==> config.mk <==
export PLATFORM = asap7
export DESIGN_NAME = ext_bus_sequencer
export DESIGN_NICKNAME = d
export VERILOG_FILES = /design/src/rtl/busseq_pkg.sv /design/src/rtl/busseq_rr_arb.sv /design/src/rtl/ext_bus_sequencer.sv
export SDC_FILE = /design/constraint.sdc
export NUM_CORES = 1
export LEC_CHECK = 0
export ABC_AREA = 1
export BUFFER_PORTS_ARGS = -buffer_cell BUFx2_ASAP7_75t_R
export CORE_UTILIZATION = 46
export CORNER = BC
export DETAILED_ROUTE_END_ITERATION = 8
export GPL_TIMING_DRIVEN = 0
export HOLD_SLACK_MARGIN = 2.0
export PLACE_DENSITY = 0.7
export SETUP_SLACK_MARGIN = 10.0
export SYNTH_ARGS = -nofsm -noshare
export SYNTH_HDL_FRONTEND = slang
export SYNTH_SLANG_ARGS = --single-unit
==> constraint.sdc <==
# times in ps, capacitances in fF
create_clock -name clk -period 300 [get_ports clk]
set_clock_uncertainty 15 [all_clocks]
set_input_delay 60 -clock clk [delete_from_list [all_inputs] [get_ports clk]]
set_output_delay 60 -clock clk [all_outputs]
set_load 1 [all_outputs]
==> src/rtl/busseq_pkg.sv <==
// Shared types and constants for ext_bus_sequencer and its round-robin arbiter.
package busseq_pkg;

    localparam int BUSSEQ_DATA_W   = 32;
    localparam int BYTES           = BUSSEQ_DATA_W / 8;
    localparam int BUSSEQ_WAIT_MAX = 15;

    typedef enum logic [2:0] {
        IDLE,
        ADDR,
        CMD,
        DATA,
        DONE
    } busseq_state_e;

    localparam logic [7:0] CMD_READ  = 8'h00;
    localparam logic [7:0] CMD_WRITE = 8'h01;

    function automatic logic [7:0] cmd_byte(input logic we);
        return we ? CMD_WRITE : CMD_READ;
    endfunction

endpackage

==> src/rtl/busseq_rr_arb.sv <==
// Two-way round-robin arbiter; last_grant resets to 1 so requester 0 wins the first tie.
module busseq_rr_arb (
    input  logic       clk,
    input  logic       rst_n,
    input  logic [1:0] valid,
    input  logic       accept,
    output logic [1:0] grant
);

    logic last_grant_q;
    logic last_grant_d;

    always_comb begin
        if (valid == 2'b11) begin
            grant = last_grant_q ? 2'b01 : 2'b10;
        end else begin
            grant = valid;
        end
        last_grant_d = last_grant_q;
        if (accept) begin
            last_grant_d = grant[1];
        end
    end

    always_ff @(posedge clk or negedge rst_n) begin
        if (!rst_n) begin
            last_grant_q <= 1'b1;
        end else begin
            last_grant_q <= last_grant_d;
        end
    end

endmodule

==> src/rtl/ext_bus_sequencer.sv <==
// Serializes one 32-bit transaction at a time onto the 8-bit pad bus: address bytes, command, data bytes.
// Define BUSSEQ_WAIT_EN to stall DATA bytes on ext_rdy with a per-transaction timeout.
module ext_bus_sequencer
    import busseq_pkg::*;
#(
    parameter int DATA_W   = BUSSEQ_DATA_W,
    parameter int WAIT_MAX = BUSSEQ_WAIT_MAX
) (
    input  logic              clk,
    input  logic              rst_n,
    input  logic              req0_valid,
    output logic              req0_ready,
    input  logic              req0_we,
    input  logic [DATA_W-1:0] req0_addr,
    input  logic [DATA_W-1:0] req0_wdata,
    input  logic              req1_valid,
    output logic              req1_ready,
    input  logic              req1_we,
    input  logic [DATA_W-1:0] req1_addr,
    input  logic [DATA_W-1:0] req1_wdata,
    output logic              resp0_valid,
    output logic              resp1_valid,
    output logic [DATA_W-1:0] resp_rdata,
    output logic              resp_err,
    output logic [7:0]        pad_out,
    output logic [7:0]        pad_io_out,
    output logic [7:0]        pad_io_oe,
    input  logic [7:0]        pad_io_in,
    input  logic              ext_rdy,
    output busseq_state_e     dbg_state
);

    localparam int         NB   = DATA_W / 8;
    localparam logic [7:0] LAST = 8'(NB - 1);

    busseq_state_e     state_q, state_d;
    logic [7:0]        cnt_q, cnt_d;
    logic              owner_q, owner_d;
    logic              we_q, we_d;
    logic [DATA_W-1:0] addr_q, addr_d;
    logic [DATA_W-1:0] wdata_q, wdata_d;
    logic [DATA_W-1:0] rbuf_q, rbuf_d;
    logic [DATA_W-1:0] resp_rdata_q, resp_rdata_d;
    logic              resp_err_q, resp_err_d;
    logic              resp0_q, resp0_d;
    logic              resp1_q, resp1_d;
    logic [7:0]        pad_out_q, pad_out_d;
    logic [7:0]        pad_io_out_q, pad_io_out_d;
    logic [7:0]        pad_io_oe_q, pad_io_oe_d;
    logic              in_idle;
    logic [1:0]        grant;
    logic              accept;

`ifdef BUSSEQ_WAIT_EN
    localparam logic [7:0] WAIT_LIM = 8'(WAIT_MAX);
    logic [7:0] wait_cnt_q, wait_cnt_d;
`else
    logic unused_cfg;
    assign unused_cfg = ^{ext_rdy, 32'(WAIT_MAX)};
`endif

    // Handshake: a request transfers on the rising edge where reqN_valid & reqN_ready;
    // ready is only raised in IDLE (and never during reset) for the arbiter winner.
    assign in_idle = rst_n && (state_q == IDLE);

    busseq_rr_arb u_arb (
        .clk    (clk),
        .rst_n  (rst_n),
        .valid  (in_idle ? {req1_valid, req0_valid} : 2'b00),
        .accept (accept),
        .grant  (grant)
    );

    assign accept     = |grant;
    assign req0_ready = grant[0];
    assign req1_ready = grant[1];

    always_comb begin
        state_d      = state_q;
        cnt_d        = cnt_q;
        owner_d      = owner_q;
        we_d         = we_q;
        addr_d       = addr_q;
        wdata_d      = wdata_q;
        rbuf_d       = rbuf_q;
        resp_rdata_d = resp_rdata_q;
        resp_err_d   = 1'b0;
        resp0_d      = 1'b0;
        resp1_d      = 1'b0;
        pad_out_d    = 8'h00;
        pad_io_out_d = 8'h00;
        pad_io_oe_d  = 8'h00;
`ifdef BUSSEQ_WAIT_EN
        wait_cnt_d   = wait_cnt_q;
`endif
        case (state_q)
            IDLE: begin
                if (accept) begin
                    owner_d = grant[1];
                    we_d    = grant[1] ? req1_we    : req0_we;
                    addr_d  = grant[1] ? req1_addr  : req0_addr;
                    wdata_d = grant[1] ? req1_wdata : req0_wdata;
                    cnt_d   = 8'd0;
                    state_d = ADDR;
                end
            end
            ADDR: begin
                if (cnt_q == LAST) begin
                    cnt_d   = 8'd0;
                    state_d = CMD;
                end else begin
                    cnt_d = cnt_q + 8'd1;
                end
            end
            CMD: begin
                cnt_d   = 8'd0;
                state_d = DATA;
`ifdef BUSSEQ_WAIT_EN
                wait_cnt_d = 8'd0;
`endif
            end
            DATA: begin
`ifdef BUSSEQ_WAIT_EN
                if (!ext_rdy) begin
                    wait_cnt_d = wait_cnt_q + 8'd1;
                    if (wait_cnt_d == WAIT_LIM) begin
                        state_d    = DONE;
                        resp_err_d = 1'b1;
                    end
                end else
`endif
                begin
                    for (int k = 0; k < NB; k++) begin
                        if (!we_q && cnt_q == 8'(k)) begin
                            rbuf_d[8*k +: 8] = pad_io_in;
                        end
                    end
                    if (cnt_q == LAST) begin
                        state_d = DONE;
                        if (!we_q) begin
                            resp_rdata_d = rbuf_d;
                        end
                    end else begin
                        cnt_d = cnt_q + 8'd1;
                    end
                end
            end
            DONE:    state_d = IDLE;
            default: state_d = IDLE;
        endcase

        // Pads and the response pulse are registered from next-state values so they line up with the phase.
        if (state_d == DONE) begin
            resp0_d = ~owner_q;
            resp1_d = owner_q;
        end
        if (state_d == ADDR) begin
            for (int k = 0; k < NB; k++) begin
                if (cnt_d == 8'(k)) begin
                    pad_out_d = addr_d[8*k +: 8];
                    if (we_d) begin
                        pad_io_out_d = wdata_d[8*k +: 8];
                        pad_io_oe_d  = 8'hFF;
                    end
                end
            end
        end else if (state_d == CMD) begin
            pad_out_d = cmd_byte(we_d);
        end
    end

    always_ff @(posedge clk or negedge rst_n) begin
        if (!rst_n) begin
            state_q      <= IDLE;
            cnt_q        <= 8'd0;
            owner_q      <= 1'b0;
            we_q         <= 1'b0;
            addr_q       <= '0;
            wdata_q      <= '0;
            rbuf_q       <= '0;
            resp_rdata_q <= '0;
            resp_err_q   <= 1'b0;
            resp0_q      <= 1'b0;
            resp1_q      <= 1'b0;
            pad_out_q    <= 8'h00;
            pad_io_out_q <= 8'h00;
            pad_io_oe_q  <= 8'h00;
`ifdef BUSSEQ_WAIT_EN
            wait_cnt_q   <= 8'd0;
`endif
        end else begin
            state_q      <= state_d;
            cnt_q        <= cnt_d;
            owner_q      <= owner_d;
            we_q         <= we_d;
            addr_q       <= addr_d;
            wdata_q      <= wdata_d;
            rbuf_q       <= rbuf_d;
            resp_rdata_q <= resp_rdata_d;
            resp_err_q   <= resp_err_d;
            resp0_q      <= resp0_d;
            resp1_q      <= resp1_d;
            pad_out_q    <= pad_out_d;
            pad_io_out_q <= pad_io_out_d;
            pad_io_oe_q  <= pad_io_oe_d;
`ifdef BUSSEQ_WAIT_EN
            wait_cnt_q   <= wait_cnt_d;
`endif
        end
    end

    assign resp0_valid = resp0_q;
    assign resp1_valid = resp1_q;
    assign resp_rdata  = resp_rdata_q;
    assign resp_err    = resp_err_q;
    assign pad_out     = pad_out_q;
    assign pad_io_out  = pad_io_out_q;
    assign pad_io_oe   = pad_io_oe_q;
    assign dbg_state   = state_q;

endmodule

==> results of run 1 <==
worst register-to-register path, stage by stage, from the launching register on:
cell and delay, ps:
DFFASRHQNx1 42, BUFx6f 15, NAND2x2 8, NOR3x2 11, BUFx3 14, OAI21x1 18
BUFx6f 19, AOI21x1 10, OAI21x1 10, NAND2x1 16, NAND2x2 16, NOR2x2 23
BUFx6f 21, AND4x1 24, NOR2x1 12, AOI21x1 9
Yosys cell counts (all sizes together), types with 2 or more instances:
master       n
NAND2       45
NOR2       202
AND3        35
AND2         6
OA211        2
OAI21       24
AOI21       19
OAI22        9
BUF         69
NAND3        7
XOR2         4
AND4        28
NOR3         3
OA21        18
AOI22        6
DFFASRHQN  153
OA22         2
AO21       184
INV        197
layout make-up:
cell class,instances,area (µm²)
Sequential cell,153,58.0
Clock buffer,21,3.76
Tie cell,154,6.74
Clock inverter,10,0.860
Timing Repair Buffer,252,20.6
Multi-Input combinational cell,600,57.8
Inverter,197,8.73
Tap cell,122,3.56
Buffer,69,6.31
Fill cell,1570,109
cell families (layout without fill, tap and decap cells):
group | count (synthesis) | count (layout) | share of synthesized area [%]
flops | 153 | 153 | 44.8
simple gates | 329 | 331 | 23.7
compound gates | 264 | 264 | 19.8
other cells | 2 | 154 | 0.0676
xor+xnor | 5 | 5 | 0.619
buf+inv | 266 | 549 | 11.0
timing repair:
item	4_1_cts	5_1_grt
gates resized for setup	56	1
hold buffers	2	0
setup endpoints to repair	32	18
setup buffers	29	6
cloned	10	0
pin swaps	12	11
hold endpoints to repair	28	0
layer usage:
layer  share of wire (%)  vias up  global-route usage, %  wire length, µm
M4                    13      115                   3.79              402
M2                    35     5345                   24.7             1090
M5                   3.5        0                   2.84              110
M6                     0        0                      0                0
M1                     -     3884                      -                -
M7                     0        -                      0                0
M3                    49      734                   23.0             1550
report_power, final:
group          switching (mW)  total (mW)  internal, mW
Sequential            0.00896       0.560         0.551
Combinational          0.0949       0.173        0.0776
Clock                   0.315       0.676         0.362
path summary, 6_finish.rpt:
kind,from,end,slack (ps),cells past startpoint
setup reg to reg,dbg_state[2],pad_out[4],1,15
hold reg to reg,owner_q,resp0_valid,28,1
hold / removal,rst_n,resp_rdata[0],5,3
min in group clk,req0_wdata[19],wdata_q[19],9,5
setup / recovery,dbg_state[2],req1_ready,0.6,9
max in group asynchronous,rst_n,dbg_state[0],204,4
sequential cells by signal (all words and copies together) (netlist names), 3 cells and up:
signal,count
addr_q,32
resp_rdata,32
wdata_q,32
rbuf_q,24
cnt_q,8
pad_io_out,8
pad_out,8
dbg_state,3
==> results.cfg, run 1 <==
[critical_path]
cp_top_family = buffers and inverters
crit_buf_inv = 6
cp_max_fo = 2
critPathMostFrequentCell = BUFx6f
critPathKind = flip-flop to output pin
crit_chain = BUFx6f, NAND2x2, NOR3x2, AND3x1, BUFx3, BUFx6f, BUFx12f, BUFx12f, BUFx6f
critical_path_arrival_ps = 224
endpoint_kind = output pin
cp.required_ps = 225
critPathSlowestCell = DFFASRHQNx1
slowest_delay_ps = 42
start_kind = flip-flop

[pwr]
report.power.total_mw = 1.41
peakVddDrop_v = 0.00445
power_leakage_nw = 94.6
p_per_area_nw_per_um2 = 8470

[route]
vias = 10100
post_drt_wl_per_cell_um = 2.00
drt_iter0_markers = 208
drc_errors = 0
wl_mm = 3.16
firstDrtPassIters = 4
ant_nets = 0
routed_via_density = 6.39

[die]
fp.dieH_um = 18.8
rows = 61
start_util_pct = 47.0
dieArea_um2 = 353
pin_count = 207
dieWidth_um = 18.8
core_area_um2 = 276

[clock_tree]
cts_tree = done
clk_path_buf_depth = 2
cts-root-buf = BUFx4
cts_buffers = 17
clock-sinks = 153
clock_latency_ps = 63
h-tree-depth = 4
clk_pin_slew_ps = 13

[synthesis]
yosysTopAreaCellShare_pct = 44.8
yosysWarnings = 1
yosysSeqAreaShare_pct = 44.8
synth_seq_cells = 153
synthTopCellsByArea = DFFASRHQNx1 (45%), NOR2x1 (13%), AO21x1 (12%), INVx1 (6.5%), BUFx2 (3.0%)
ys.flop_type = DFFASRHQNx1
synthArstFlopShare_pct = 100
synth.largest_area_cell = DFFASRHQNx1
synth_area_um2 = 129
synth_cell_types = 33
syn_avg_cell_area_um2 = 0.127
post_synth_inst_count = 1019

[layout]
drive_above_1_share_pct = 28.4
final_cell_mix = BUFx2 (254), NOR2x1 (193), INVx1 (190), AO21x1 (184)
syn2layout_area_growth_pct = 28.5
postLayoutCellArea_um2 = 166
nets = 1587
postLayoutCoreUtil_pct = 60.3
stdcell_count = 1578
diodes = 0
layout_commonest_cell = BUFx2

[placement]
postPlaceCellArea_um2 = 156
gp_congestion = 0.563
dp_cells = 1500
pre_cts_ws_ps = -102
io_buffers = 204
dp_hpwl_mm = 2.36

[timing]
setup-tns-final_ps = 0
rsz0062_at_grt = yes
clock.fmax_mhz = 3340
fin_crit_ps = 299
hold_viol_final = 0
fin_hold_ws_ps = 5.46
relSlewSlack_pct = 71.5
setup_ws_ps = 0.618
period_share_pct = 99.8
worst_pin_slew_ps = 91.0
drv_slew = 0
setup_viol = 0

[grt]
overflow = 0
grt_max_degree = 36
grt_pass1_wl_mm = 4.85
grt_usage_pct = 11.1
first_global_vias = 9374

[run]
cap_violations = 0

[hold_path]
hold_class = input port to async pin

[run_status]
status = completed
Power figures use the tool's default switching activity.
==> run 2: changes to the inputs <==
- CELL_PAD_IN_SITES_DETAIL_PLACEMENT: not set -> 0
- CELL_PAD_IN_SITES_GLOBAL_PLACEMENT: not set -> 2
- CORE_UTILIZATION: 46 -> 36
- PLACE_DENSITY: 0.7 -> not set
- PLACE_DENSITY_LB_ADDON: not set -> 0.1
==> results.cfg, run 2 (synthesized netlist as in run 1, its figures left out) <==
[clock_tree]
clk_path_buf_depth = 2
h-tree-depth = 4
cts-root-buf = BUFx4
cts_buffers = 17
clock_latency_ps = 64
clk_pin_slew_ps = 12
clock-sinks = 153
cts_tree = done

[critical_path]
ff2ff_path_depth = 15
r2r_start = dbg_state[2]
critical_path_arrival_ps = 329
critPathMostFrequentCell = OAI21x1
critPathSlowestCell = DFFASRHQNx1
cp.required_ps = 333
reg2reg_slack_ps = 4
crit_chain = BUFx6f, NAND2x2, NOR3x2, BUFx3, OAI21x1, BUFx3, AOI21x1, OAI21x1, NAND2x1, NAND2x2, NOR2x2, BUFx6f, AND4x1, OAI21x1, NAND2x1
endpoint_kind = flip-flop
rr_endpoint = pad_io_out[6]
cp_max_fo = 6
slowest_delay_ps = 42
crit_buf_inv = 4
cp_top_family = simple AND/OR/NAND/NOR gates
start_kind = flip-flop
critPathKind = flip-flop to flip-flop

[pwr]
p_per_area_nw_per_um2 = 9200
peakVddDrop_v = 0.00511
power_leakage_nw = 95.0
report.power.total_mw = 1.54

[die]
fp.dieH_um = 21.0
rows = 69
start_util_pct = 36.8
pin_count = 207
core_area_um2 = 352
dieWidth_um = 21.0
dieArea_um2 = 439

[grt]
grt_pass1_wl_mm = 5.26
grt_usage_pct = 9.87
overflow = 0
grt_max_degree = 57
first_global_vias = 9540

[layout]
n_fill_cell = 2108
final_cell_mix = BUFx2 (252), NOR2x1 (194), INVx1 (190), AO21x1 (184)
diodes = 0
drive_above_1_share_pct = 28.3
nets = 1579
syn2layout_area_growth_pct = 29.4
stdcell_count = 1587
layout_commonest_cell = BUFx2

[timing]
drv_slew = 0
clock.fmax_mhz = 3380
worst_pin_slew_ps = 173
fin_hold_ws_ps = 5.57
relSlewSlack_pct = 46.0
hold_viol_final = 0
rsz0062_at_grt = yes
fin_crit_ps = 296
setup_viol = 0
period_share_pct = 98.7

[route]
drt_iter0_markers = 161
firstDrtPassIters = 4
post_drt_wl_per_cell_um = 2.22
wl_m3_mm = 1.78
drc_errors = 0
ant_nets = 0
route.m4.wl_um = 277
vias = 9979
routed_via_density = 6.29
wl_m2_mm = 1.32
wl_mm = 3.52

[placement]
gp_congestion = 0.571
dp_hpwl_mm = 2.64
dp_cells = 1515
io_buffers = 204

[run]
cap_violations = 0

[run_status]
status = completed

[hold_path]
hold_class = input port to async pin
run 2: how the worst max path moves through the flow:
| stage | startpoint | to | slack [ps] | cells after the start |
|---|---|---|---|---|
| finish | dbg_state[2] | pad_io_out[6] | 4 | 15 |
| global route | dbg_state[2] | pad_io_out[6] | -6 | 15 |
| floorplan | cnt_q[1] | pad_out[4] | 19 | 13 |
| CTS | dbg_state[2] | req1_ready | -3 | 9 |
| detailed placement | rst_n | pad_io_out[6] | -123 | 14 |
| global placement | rst_n | pad_io_out[4] | -295 | 13 |
run 2: timing repair:
| item | CTS | global route |
|---|---|---|
| setup buffers | 27 | 3 |
| pin swaps | 30 | 14 |
| gates cloned | 9 | 0 |
| setup endpoints to repair | 48 | 18 |
| hold endpoints to repair | 46 | 0 |
| gates resized for setup | 71 | 5 |
| hold buffers | 2 | 0 |
run 2: worst min-delay path, cell delays in order:
cell and delay [ps]:
BUFx12f 10, BUFx16f 13, BUFx3 19
run 2: final cells by class:
class,instances,area (µm²),area share (%)
sequential,153,58.0,34.6
tap,138,4.02,2.40
tie,154,6.74,4.02
multi-input combinational,600,58.3,34.8
clock inverter,6,0.554,0.331
inverter,197,8.75,5.22
clock buffer,26,5.15,3.07
timing repair buffer,245,19.7,11.8
buffer,68,6.27,3.74
run 2: per-stage QoR:
step	setup TNS (ps)	instance area [µm²]	setup slack (ps)	util (%)
after global routing	-34.0	167	-6.00	47.6
final	0	167	4.01	47.6
after detailed placement	-5826	156	-123	44.2
after global placement	-22017	155	-295	44.0
after CTS	-3.29	167	-3.29	47.5
after floorplan	0	136	18.9	-
run 2: routing by layer:
| metal | GRT usage [%] | vias up | part of all wire, % |
|---|---|---|---|
| M7 | 0 | - | 0 |
| M6 | 0 | 0 | 0 |
| M5 | 3.04 | 0 | 4.0 |
| M4 | 3.15 | 127 | 7.9 |
| M3 | 20.9 | 502 | 51 |
| M2 | 21.0 | 5481 | 38 |
| M1 | - | 3869 | - |
run 2: power by group:
group	leakage, nW	internal (mW)	total (mW)	switching [mW]
Clock	5.32	0.492	0.808	0.316
Combinational	72.8	0.0768	0.174	0.0970
Sequential	17.0	0.551	0.560	0.00870
==> run 3: changes to the inputs <==
--- a/constraint.sdc
+++ b/constraint.sdc
@@ -4,3 +4,3 @@
 set_input_delay 60 -clock clk [delete_from_list [all_inputs] [get_ports clk]]
 set_output_delay 60 -clock clk [all_outputs]
-set_load 1 [all_outputs]
+set_load 10 [all_outputs]
==> results.cfg, run 3 (synthesized netlist as in run 1, its figures left out) <==
[die]
pin_count = 207
core_area_um2 = 352
rows = 69
start_util_pct = 36.8
dieArea_um2 = 439
fp.dieH_um = 21.0
dieWidth_um = 21.0

[layout]
final_cell_mix = BUFx2 (252), NOR2x1 (193), INVx1 (191), AO21x1 (184)
diodes = 0
postLayoutCoreUtil_pct = 47.3
n_fill_cell = 2085
syn2layout_area_growth_pct = 28.6
nets = 1580
postLayoutCellArea_um2 = 166
layout_commonest_cell = BUFx2
drive_above_1_share_pct = 27.9

[grt]
grt_max_degree = 54
grt_usage_pct = 9.61
first_global_vias = 9482
overflow = 0
grt_pass1_wl_mm = 5.16

[clock_tree]
clk_path_buf_depth = 2
clock_latency_ps = 64
cts_buffers = 17
h-tree-depth = 4
cts-root-buf = BUFx4
clk_pin_slew_ps = 14
cts_tree = done
clock-sinks = 153

[critical_path]
critPathKind = flip-flop to flip-flop
start_kind = flip-flop
reg2reg_slack_ps = 5
cp.required_ps = 333
slowest_delay_ps = 49
crit_chain = NOR2x2, NAND2x2, INVx2, AOI21x1, NAND2x2, BUFx6f, OA211x2, NOR2x2, NAND2x2, INVx3, OAI21x1, NAND2x1
critPathSlowestCell = DFFASRHQNx1
critPathMostFrequentCell = NAND2x2
endpoint_kind = flip-flop
critical_path_arrival_ps = 328
cp_max_fo = 9

[route]
routed_via_density = 6.33
post_drt_wl_per_cell_um = 2.19
ant_nets = 0
drt_iter0_markers = 197
vias = 10000
firstDrtPassIters = 3
drc_errors = 0
wl_mm = 3.48

[placement]
pre_cts_ws_ps = -131
postPlaceCellArea_um2 = 156
gp_congestion = 0.574
dp_hpwl_mm = 2.63
io_buffers = 204

[timing]
rsz0062_at_grt = yes
drv_slew = 0
relSlewSlack_pct = 36.3
setup_ws_ps = 4.72
fin_hold_ws_ps = 9.13
fin_crit_ps = 295
worst_pin_slew_ps = 204
setup_viol = 0
period_share_pct = 98.4
clock.fmax_mhz = 3390
hold_viol_final = 0

[pwr]
p_per_area_nw_per_um2 = 9030
peakVddDrop_v = 0.00427
power_leakage_nw = 94.3

[run_status]
status = completed

[run]
cap_violations = 0

[hold_path]
hold_class = input port to flip-flop
[run 3: final timing paths]
path | to | depth (start not counted) | startpoint
setup / recovery | pad_io_out[2] | 12 | cnt_q[1]
hold / removal | wdata_q[27] | 4 | req0_wdata[27]
setup reg to reg | pad_io_out[2] | 12 | cnt_q[1]
hold reg to reg | resp0_valid | 1 | owner_q
max in group asynchronous | rbuf_q[18] | 4 | rst_n
min in group asynchronous | wdata_q[25] | 2 | rst_n
[run 3: repair_timing]
action | 4_1_cts | 5_1_grt
hold buffers | 2 | 0
resized for setup | 35 | 15
setup buffers | 25 | 10
pin swaps | 9 | 12
setup endpoints to repair | 61 | 18
gates cloned | 2 | 3
hold endpoints to repair | 49 | 0
[run 3: through the flow]
step                power, mW  TNS (ps)  instances
floorplan               0.666         0       1171
global placement        0.741    -21518       1513
detailed placement      0.742     -6479       1515
CTS                      1.51     -13.8       1576
global route             1.55     -72.0       1588
finish                   1.50         0       1588
[run 3: routing by layer]
metal  global-route usage [%]  routed length (µm)  up-vias
M2                       20.5                1300     5525
M1                          -                   -     3870
M6                          0                   0        0
M4                       3.67                 319      123
M3                       20.1                1740      527
M7                          0                   0        -
M5                       2.58                 130        2
[run 3: final cells by class]
class | count | area, µm² | share of cell area (%)
Sequential cell | 153 | 58.0 | 34.8
Multi-Input combinational cell | 599 | 57.6 | 34.6
Timing Repair Buffer | 247 | 19.8 | 11.9
Inverter | 197 | 8.73 | 5.25
Tie cell | 154 | 6.74 | 4.05
Buffer | 68 | 6.20 | 3.72
Clock buffer | 24 | 4.72 | 2.84
Tap cell | 138 | 4.02 | 2.42
Clock inverter | 8 | 0.656 | 0.394
[run 3: power by group]
| part | leakage (nW) | total, mW | internal [mW] | switching (mW) |
|---|---|---|---|---|
| combinational | 72.4 | 0.174 | 0.0767 | 0.0971 |
| clock | 4.94 | 0.770 | 0.453 | 0.317 |
| sequential | 17.0 | 0.560 | 0.551 | 0.00860 |
| total | 94.3 | 1.50 | 1.08 | 0.423 |
[run 3: worst max-delay path: cells and delay by family (launching register included)]
family	cells	cell delay, ps
simple gates	6	97
compound gates	3	61
buf+inv	3	50
flops	1	49
